[config.mk]
export PLATFORM = asap7
export DESIGN_NAME = mult_share_arbiter
export DESIGN_NICKNAME = d
export VERILOG_FILES = /design/src/rtl/mult_share_pkg.sv /design/src/rtl/rr_arbiter.sv /design/src/rtl/mult_share_arbiter.sv
export SDC_FILE = /design/constraint.sdc
export NUM_CORES = 1
export LEC_CHECK = 0
export BUFFER_PORTS_ARGS = -buffer_cell BUFx2_ASAP7_75t_R
export CORE_AREA = 1 1 62.3 62.5
export CORNER = TC
export CTS_BUF_LIST = BUFx2_ASAP7_75t_R
export CTS_CLUSTER_SIZE = 30
export DETAILED_ROUTE_END_ITERATION = 8
export DIE_AREA = 0 0 63.3 63.5
export HOLD_SLACK_MARGIN = 6.0
export PLACE_DENSITY = 0.33
export SYNTH_ARGS = -nofsm -noshare
export SYNTH_HDL_FRONTEND = slang
export SYNTH_HIERARCHICAL = 1
export SYNTH_MINIMUM_KEEP_SIZE = 0
export SYNTH_SLANG_ARGS = --single-unit
[constraint.sdc]
# times in ps, capacitances in fF
create_clock -name clk_i -period 450 [get_ports clk_i]
set_input_delay 0 -clock clk_i [delete_from_list [all_inputs] [get_ports clk_i]]
set_output_delay 0 -clock clk_i [all_outputs]
set_load 2 [all_outputs]
[src/rtl/mult_share_pkg.sv]
// rtl/mult_share_pkg.sv - shared types, default widths and id-width helper for the multiplier arbiter
package mult_share_pkg;

    typedef enum logic [1:0] {
        IDLE  = 2'd0,
        ISSUE = 2'd1,
        WAIT  = 2'd2,
        RESP  = 2'd3
    } state_e;

    localparam int DefNumReq        = 4;
    localparam int DefOperandALen   = 131;
    localparam int DefOperandBLen   = 127;
    localparam int DefResultLen     = 264;
    localparam int DefTimeoutCycles = 1024;

    function automatic int IdWidth(input int n);
        return (n > 2) ? $clog2(n) : 1;
    endfunction

endpackage

[src/rtl/rr_arbiter.sv]
// rtl/rr_arbiter.sv - combinational round-robin pick starting just after lastGrant_i
module rr_arbiter
    import mult_share_pkg::*;
#(
    parameter  int NumReq = DefNumReq,
    localparam int IdW    = IdWidth(NumReq)
) (
    input  logic [NumReq-1:0] req_i,
    input  logic [IdW-1:0]    lastGrant_i,
    output logic [NumReq-1:0] grantOh_o,
    output logic [IdW-1:0]    grantIdx_o,
    output logic              anyGrant_o
);

    int unsigned    cand;
    logic [IdW-1:0] candIdx;
    logic           found;

    always_comb begin
        grantOh_o  = '0;
        grantIdx_o = '0;
        anyGrant_o = 1'b0;
        cand       = 0;
        candIdx    = '0;
        found      = 1'b0;
        // offset 1..NumReq so the last winner is visited last
        for (int off = 1; off <= NumReq; off++) begin
            cand    = (int'(lastGrant_i) + off) % NumReq;
            candIdx = IdW'(cand);
            if (!found && req_i[candIdx]) begin
                found              = 1'b1;
                grantOh_o[candIdx] = 1'b1;
                grantIdx_o         = candIdx;
            end
        end
        anyGrant_o = found;
    end

endmodule

[src/rtl/mult_share_arbiter.sv]
// rtl/mult_share_arbiter.sv - shares one multiplier accelerator among NumReq requesters
// Optional watchdog in WAIT enabled by defining MULT_TIMEOUT_EN.
module mult_share_arbiter
    import mult_share_pkg::*;
#(
    parameter  int NumReq        = DefNumReq,
    parameter  int OperandALen   = DefOperandALen,
    parameter  int OperandBLen   = DefOperandBLen,
    parameter  int ResultLen     = DefResultLen,
    parameter  int TimeoutCycles = DefTimeoutCycles,
    localparam int IdW           = IdWidth(NumReq)
) (
    input  logic                          clk_i,
    input  logic                          rst_ni,
    input  logic [NumReq-1:0]             req_valid_i,
    output logic [NumReq-1:0]             req_ready_o,
    input  logic [NumReq*OperandALen-1:0] req_a_i,
    input  logic [NumReq*OperandBLen-1:0] req_b_i,
    output logic                          rsp_valid_o,
    input  logic                          rsp_ready_i,
    output logic [IdW-1:0]                rsp_id_o,
    output logic [ResultLen-1:0]          rsp_data_o,
    output logic                          rsp_err_o,
    output logic [OperandALen-1:0]        acc_a_o,
    output logic [OperandBLen-1:0]        acc_b_o,
    output logic                          acc_start_o,
    input  logic                          acc_done_i,
    input  logic [ResultLen-1:0]          acc_result_i
);

    state_e             state, nextState;
    logic [NumReq-1:0]  grantOh;
    logic [IdW-1:0]     grantIdx;
    logic               anyGrant;
    logic [IdW-1:0]     lastGrant;
    logic               timeoutHit;

    rr_arbiter #(.NumReq(NumReq)) rrArb (
        .req_i      (req_valid_i),
        .lastGrant_i(lastGrant),
        .grantOh_o  (grantOh),
        .grantIdx_o (grantIdx),
        .anyGrant_o (anyGrant)
    );

    always_ff @(posedge clk_i or negedge rst_ni) begin
        if (!rst_ni) state <= IDLE;
        else         state <= nextState;
    end

    always_comb begin
        nextState   = state;
        req_ready_o = '0;
        acc_start_o = 1'b0;
        rsp_valid_o = 1'b0;
        unique case (state)
            IDLE: begin
                req_ready_o = grantOh;
                if (anyGrant) nextState = ISSUE;
            end
            ISSUE: begin
                acc_start_o = 1'b1;
                nextState   = WAIT;
            end
            WAIT: if (acc_done_i || timeoutHit) nextState = RESP;
            RESP: begin
                rsp_valid_o = 1'b1;
                if (rsp_ready_i) nextState = IDLE;
            end
            default: nextState = IDLE;
        endcase
    end

    // operands only move on a grant, keeping them stable for the whole job
    always_ff @(posedge clk_i or negedge rst_ni) begin
        if (!rst_ni) begin
            acc_a_o    <= '0;
            acc_b_o    <= '0;
            rsp_id_o   <= '0;
            rsp_data_o <= '0;
            lastGrant  <= IdW'(NumReq - 1);
        end else begin
            if (state == IDLE && anyGrant) begin
                acc_a_o  <= req_a_i[grantIdx*OperandALen +: OperandALen];
                acc_b_o  <= req_b_i[grantIdx*OperandBLen +: OperandBLen];
                rsp_id_o <= grantIdx;
            end
            if (state == WAIT && acc_done_i)  rsp_data_o <= acc_result_i;
            else if (timeoutHit)              rsp_data_o <= '0;
            if (state == RESP && rsp_ready_i) lastGrant  <= rsp_id_o;
        end
    end

`ifdef MULT_TIMEOUT_EN
    localparam int CntW = $clog2(TimeoutCycles) + 1;

    logic [CntW-1:0] waitCnt;
    logic            errReg;

    assign timeoutHit = (state == WAIT) && (waitCnt == CntW'(TimeoutCycles - 1));
    assign rsp_err_o  = errReg;

    // done in the same cycle as the watchdog expiry wins
    always_ff @(posedge clk_i or negedge rst_ni) begin
        if (!rst_ni) begin
            waitCnt <= '0;
            errReg  <= 1'b0;
        end else begin
            if (state == ISSUE)     waitCnt <= '0;
            else if (state == WAIT) waitCnt <= waitCnt + CntW'(1);
            if (state == WAIT && acc_done_i) errReg <= 1'b0;
            else if (timeoutHit)             errReg <= 1'b1;
        end
    end
`else
    logic unusedTimeout;

    assign timeoutHit    = 1'b0;
    assign rsp_err_o     = 1'b0;
    assign unusedTimeout = ^TimeoutCycles;
`endif

endmodule
==> impl_results.md, run 1 <==
* Outcome: finished with violations
* Failing checks: negative hold slack
* Worst VDD drop at 0.003953 V
* CTS tree: done
* Initial Util at 0.1183
* Via density at 6.268
* Fin util at 0.2226
* WHS Path Cells at 5
* Rows at 227
* Initial DRC Count at 975
* Register area share after synthesis at 0.4509
* Layout net count at 9951
* R2R cell count at 12
* Die X at 63.30 µm
* Pin count of the biggest net entering global routing at 135
* Boundary Pins at 1835
* R2R Path Start: lastGrant[0]
* CP Max Fanout at 29
* WL M2 at 10.93 mm
* CTS Buf Count at 116
* Crit end category: flip-flop
* Syn Area/Cell at 0.1286 µm²
* R2R setup slack at 11 ps
* Die area at 4020 µm²
* Area grow syn2layout at 88.19%
* First-pass GRT wire length at 40.10 mm
* Pwr dens at 11610 nW/µm²
* Pleak at 663.7 nW
* Routed wl M4 at 4.248 mm
* Core Area at 3753 µm²
* Synth cell types at 29
* GRT Total Usage at 0.08895
* CP startpoint kind: flip-flop
* Vert. Die Dim at 63.50 µm
* FF-to-FF End: acc_b_o[102]
* Critical path arrival at 584 ps
* Seq cells post-synth at 528
* Most frequent cells in the layout: BUFx2, AO21x1, INVx1
* Worst-Skew Late Latency at 151 ps
* Mapped cell area at 443.9 µm²
* Routed wire per std cell at 3.409 µm
* Fin. max-slew vios at 0
* Worst-margin pin slew at 304.0 ps
* Unrepaired setup endpoints after global routing: yes
* Worst Hold End: acc_a_o[44]
* Final setup vio count at 0
* Critical path launch point: lastGrant[0]
* Vias in the first global route at 46820
* Fin Hold WS at -90.16 ps
* Commonest non-fill, non-tap cell in the layout: BUFx2
* Design Area, Final at 835.4 µm²
* Layout Skew at 18.83 ps
* Routed wl M3 at 14.49 mm
* GPL Wtd Cong at 0.6373
* Yosys top cell area share at 0.4509
* DP HPWL at 25.95 mm
* Total grt overflow at 0
* Dpl cell area at 610.0 µm²
* Root buffer cell: BUFx2
* Final hold violation count at 514
* Gate count after technology mapping at 3451
* Setup CP Type: flip-flop to flip-flop
* TNS Setup at 0 ps
* Remaining antenna violation count at 0
* Top sig layer: M6
* Period minus WS final at 438.6 ps
* Max Fclk at 2280 MHz
* ANT cells at 0
* # DRC at 0
* CTS clk-pin slew, worst paths at 26 ps
* Vias at 58950
* Hold Path Class: input port to flip-flop
* Area leader, netlist: DFFASRHQNx1
* Crit share post-route at 0.9746
* CP required at 595 ps
* H-tree levels at 3
* CTS max path bufs at 4
* Rel. slew slack at 0.05011
* Hold path startpoint: req_a_i[175]
* Synth Warn # at 33
* Drt total wl at 32.06 mm
* Synth area leaders: DFFASRHQNx1, AO21x1, OA211x2
* Layout cell share with drive strength beyond 1 at 0.6869
* Pre-Repair DR Iteration Count at 4
* Max_cap viols at 0
* Power, Total at 9.699 mW
* Clk sink count at 528
* Port Buffer Count at 1833
-- worst max-delay path by stage --
stage	to
global placement	acc_b_o[55]
global route	acc_b_o[102]
detailed placement	acc_b_o[55]
floorplan	acc_a_o[10]
CTS	acc_b_o[104]
finish	acc_b_o[102]
-- synthesized netlist by cell type, drive strengths merged --
master and number:
TIELO 1, NOR2 268, INV 535, AO21 1048, NAND3 1, AOI221 1
OR2 250, NAND2 4, AND2 270, OAI22 1, OR3 1, OA211 250
BUF 263, AOI21 1, DFFASRHQN 528, AO32 2, AND3 5, AND4 1
OA21 6, TIEHI 1, OAI21 3, AO22 11
-- critical path, cell delays in order, from the launching register on --
cell and delay [ps]:
DFFASRHQNx1 63, INVx2 20, AO22x1 26, BUFx2 19, AOI21x1 9, BUFx2 22
AND4x2 19, BUFx2 24, BUFx6f 26, BUFx16f 43, OA211x2 62, AO21x1 25
AO21x2 26
-- repair_timing --
| action | in CTS | in global routing |
|---|---|---|
| setup buffers | 0 | 2 |
| hold buffers | 1308 | 1569 |
| hold endpoints to repair | 1056 | 527 |
| endpoints found under the setup margin | 0 | 147 |
-- where the power goes --
| group | leakage (nW) | switching [mW] | internal (mW) |
|---|---|---|---|
| Combinational | 561 | 2.97 | 3.05 |
| Sequential | 89.4 | 0.367 | 2.31 |
| Clock | 12.9 | 0.615 | 0.385 |
-- layout make-up --
type	count	area, µm²
well taps	683	19.92
tie cells	529	23.14
flip-flops and latches	528	200.2
clock buffers	170	12.39
repair buffers	4814	357.9
fillers	17700	2918
multi-input cells	2123	197.0
clock inverters	23	1.429
inverters	535	23.52
-- through the flow --
stage	worst slack, ps	cells
after floorplan	91.43	3978
after global placement	29.00	6329
after detailed placement	26.85	6329
after CTS	5.074	7830
after global routing	-10.31	9405
final	11.41	9405
-- per-layer routing --
metal  global-route usage  up-vias
M1                      -    21090
M2                 0.1726    31790
M3                 0.1700     4707
M4                0.05513     1349
M5                0.04099       18
M6              0.0005175        0
M7                      0        -
-- flip-flops by register name, indices dropped and copies added (netlist names) --
name and cells:
rsp_id_o 2, lastGrant 2, state 2, acc_b_o 127
rsp_data_o 264, acc_a_o 131
-- cell families after synthesis --
family | Yosys count | share of synthesized area
DFF | 528 | 0.4509
and+or+nand+nor | 800 | 0.1580
buffers and inverters | 798 | 0.1052
AOI/OAI and AO/OA | 1323 | 0.2858
other | 2 | 0.0001971
Power figures use the tool's default switching activity.
==> inputs of run 2 (changes only) <==
SETUP_SLACK_MARGIN = 50.0   (was unset)
==> impl_results.md, run 2 (same netlist as run 1, synthesis figures left out) <==
* Vias in the first global route at 46940 (+0.26%)
* R2R Path Start: state[1]
* Unrepaired setup endpoints after global routing: yes
* CP required at 593 ps (-2 ps)
* Commonest non-fill, non-tap cell in the layout: BUFx2
* Fin. max-slew vios at 40 (+40)
* WHS Path Cells at 5 (unchanged)
* Worst-Skew Late Latency at 150 ps (about the same)
* CTS max path bufs at 4 (unchanged)
* Critical path arrival at 578 ps (-6 ps)
* Vias at 59280 (+0.55%)
* Initial Util at 0.1183 (unchanged)
* Pin count of the biggest net entering global routing at 135 (unchanged)
* Crit end category: flip-flop
* Placed cells at 6329 (unchanged)
* Final hold violation count at 480 (-6.6%)
* GRT Total Usage at 0.08956 (+0.0006014)
* Pwr dens at 11350 nW/µm² (-2.2%)
* Worst VDD drop at 0.003838 V (-2.9%)
* Layout cell share with drive strength beyond 1 at 0.6887 (+0.001822)
* Final WS setup at 15.50 ps (+4.087 ps)
* FF-to-FF End: rsp_data_o[252]
* CTS Buf Count at 116 (unchanged)
* Vert. Die Dim at 63.50 µm (unchanged)
* GPL Wtd Cong at 0.6373 (unchanged)
* CP startpoint kind: flip-flop
* Rel. slew slack at -0.1397 (-0.1898)
* Layout Skew at 18.26 ps (-0.5725 ps)
* Die area at 4020 µm² (unchanged)
* CTS tree: done
* Pre-CTS WS at 26.85 ps (unchanged)
* Period minus WS final at 434.5 ps (-4.087 ps)
* Hold path startpoint: req_a_i[175]
* Most frequent cells in the layout: BUFx2, AO21x1, INVx1
* Port Buffer Count at 1833 (unchanged)
* Routed wire per std cell at 3.440 µm (+0.90%)
* Crit share post-route at 0.9656 (-0.009083)
* Biggest regs: rsp_data_o x264, acc_a_o x131, acc_b_o x127
* R2R setup slack at 15 ps (+4 ps)
* Boundary Pins at 1835 (unchanged)
* Initial DRC Count at 942 (-3.4%)
* Largest register FFs at 264 (unchanged)
* Outcome: finished with violations
* Pre-Repair DR Iteration Count at 4 (unchanged)
* Power, Total at 9.558 mW (-1.5%)
* Fin cells at 9440 (+0.37%)
* Via density at 6.279 (+0.18%)
* R2R cell count at 6 (-6)
* Pleak at 672.2 nW (+1.3%)
* ANT cells at 0 (unchanged)
* Setup CP Type: flip-flop to flip-flop
* Failing checks: negative hold slack, max-slew violations
* First-pass GRT wire length at 40.35 mm (+0.62%)
* Max_cap viols at 0 (unchanged)
* H-tree levels at 3 (unchanged)
* Rows at 227 (unchanged)
* Die X at 63.30 µm (unchanged)
* DP HPWL at 25.95 mm (unchanged)
* Drt total wl at 32.47 mm (+1.3%)
* Hold Path Class: input port to flip-flop
* TNS Setup at 0 ps (unchanged)
* Remaining antenna violation count at 0 (unchanged)
* Clk sink count at 528 (unchanged)
* Worst Hold End: acc_a_o[44]
* Area grow syn2layout at 89.68%
* Total grt overflow at 0 (unchanged)
* Max Fclk at 2301 MHz (+0.94%)
* Root buffer cell: BUFx2
* Fin Hold WS at -90.04 ps (+0.1259 ps)
* Final setup vio count at 0 (unchanged)
* CTS clk-pin slew, worst paths at 26 ps (about the same)
* Fillers at 17510 (-1.0%)
* # DRC at 0 (unchanged)
* Layout net count at 9986 (+0.35%)
* Core Area at 3753 µm² (unchanged)
* CP Max Fanout at 134 (+360%)
* Worst-margin pin slew at 364.7 ps (+60.74 ps)
* Biggest register: rsp_data_o
## run 2: cell count changes in the layout (fill, tap and decap cells not counted), sizes merged
cell / previous run / this run
BUF: 4984 / 5019
## run 2: routing by layer
metal  routed length (µm)  global-route usage  up-vias  share of wire
M4                   4335             0.05509     1375           0.13
M5                   2543             0.04121       20          0.078
M2                  11060              0.1748    31950           0.34
M6                      9           0.0005175        0        0.00028
M1                      -                   -    21160              -
M7                      0                   0        -              0
M3                  14520              0.1707     4771           0.45
## run 2: worst max path at each step
stage,start,to,cells after the start
6_report,state[1],rsp_data_o[252],6
5_1_grt,lastGrant[1],acc_a_o[25],12
4_1_cts,lastGrant[1],req_ready_o[0],8
3_5_place_dp,lastGrant[1],acc_b_o[55],11
3_3_place_gp,lastGrant[1],acc_b_o[55],11
2_1_floorplan,lastGrant[1],acc_a_o[10],13
## run 2: critical path, cell delays in order, from the launching register on
cell         delay [ps]
DFFASRHQNx1          84
INVx1                22
AND3x2               49
BUFx6f               35
BUFx24               38
NOR2x1               42
AO21x1               30
## run 2: what timing repair did
action | 4_1_cts | 5_1_grt
hold buffers | 1310 | 1575
pin swaps | 40 | 22
endpoints found under the hold margin | 1056 | 527
gates cloned | 6 | 5
setup endpoints to repair | 253 | 253
setup buffers | 9 | 13
## run 2: power breakdown
part | switching, mW | internal, mW | total, mW
Clock | 0.612 | 0.385 | 0.997
Sequential | 0.369 | 2.31 | 2.68
Combinational | 2.95 | 2.93 | 5.88
## run 2: stage by stage
stage / cell area, µm² / utilization
after floorplan: 467.0 / -
after global placement: 610.0 / 0.1625
after detailed placement: 610.0 / 0.1625
after CTS: 723.9 / 0.1929
after global routing: 842.1 / 0.2244
final: 842.1 / 0.2244
## run 2: final cells by class
| type | instances | area [µm²] | area share |
|---|---|---|---|
| Clock inverter | 23 | 1.429 | 0.001697 |
| Tie cell | 529 | 23.14 | 0.02748 |
| Tap cell | 683 | 19.92 | 0.02365 |
| Multi-Input combinational cell | 2123 | 197.1 | 0.2341 |
| Sequential cell | 528 | 200.2 | 0.2377 |
| Inverter | 535 | 23.53 | 0.02795 |
| Timing Repair Buffer | 4849 | 364.4 | 0.4328 |
| Clock buffer | 170 | 12.39 | 0.01472 |
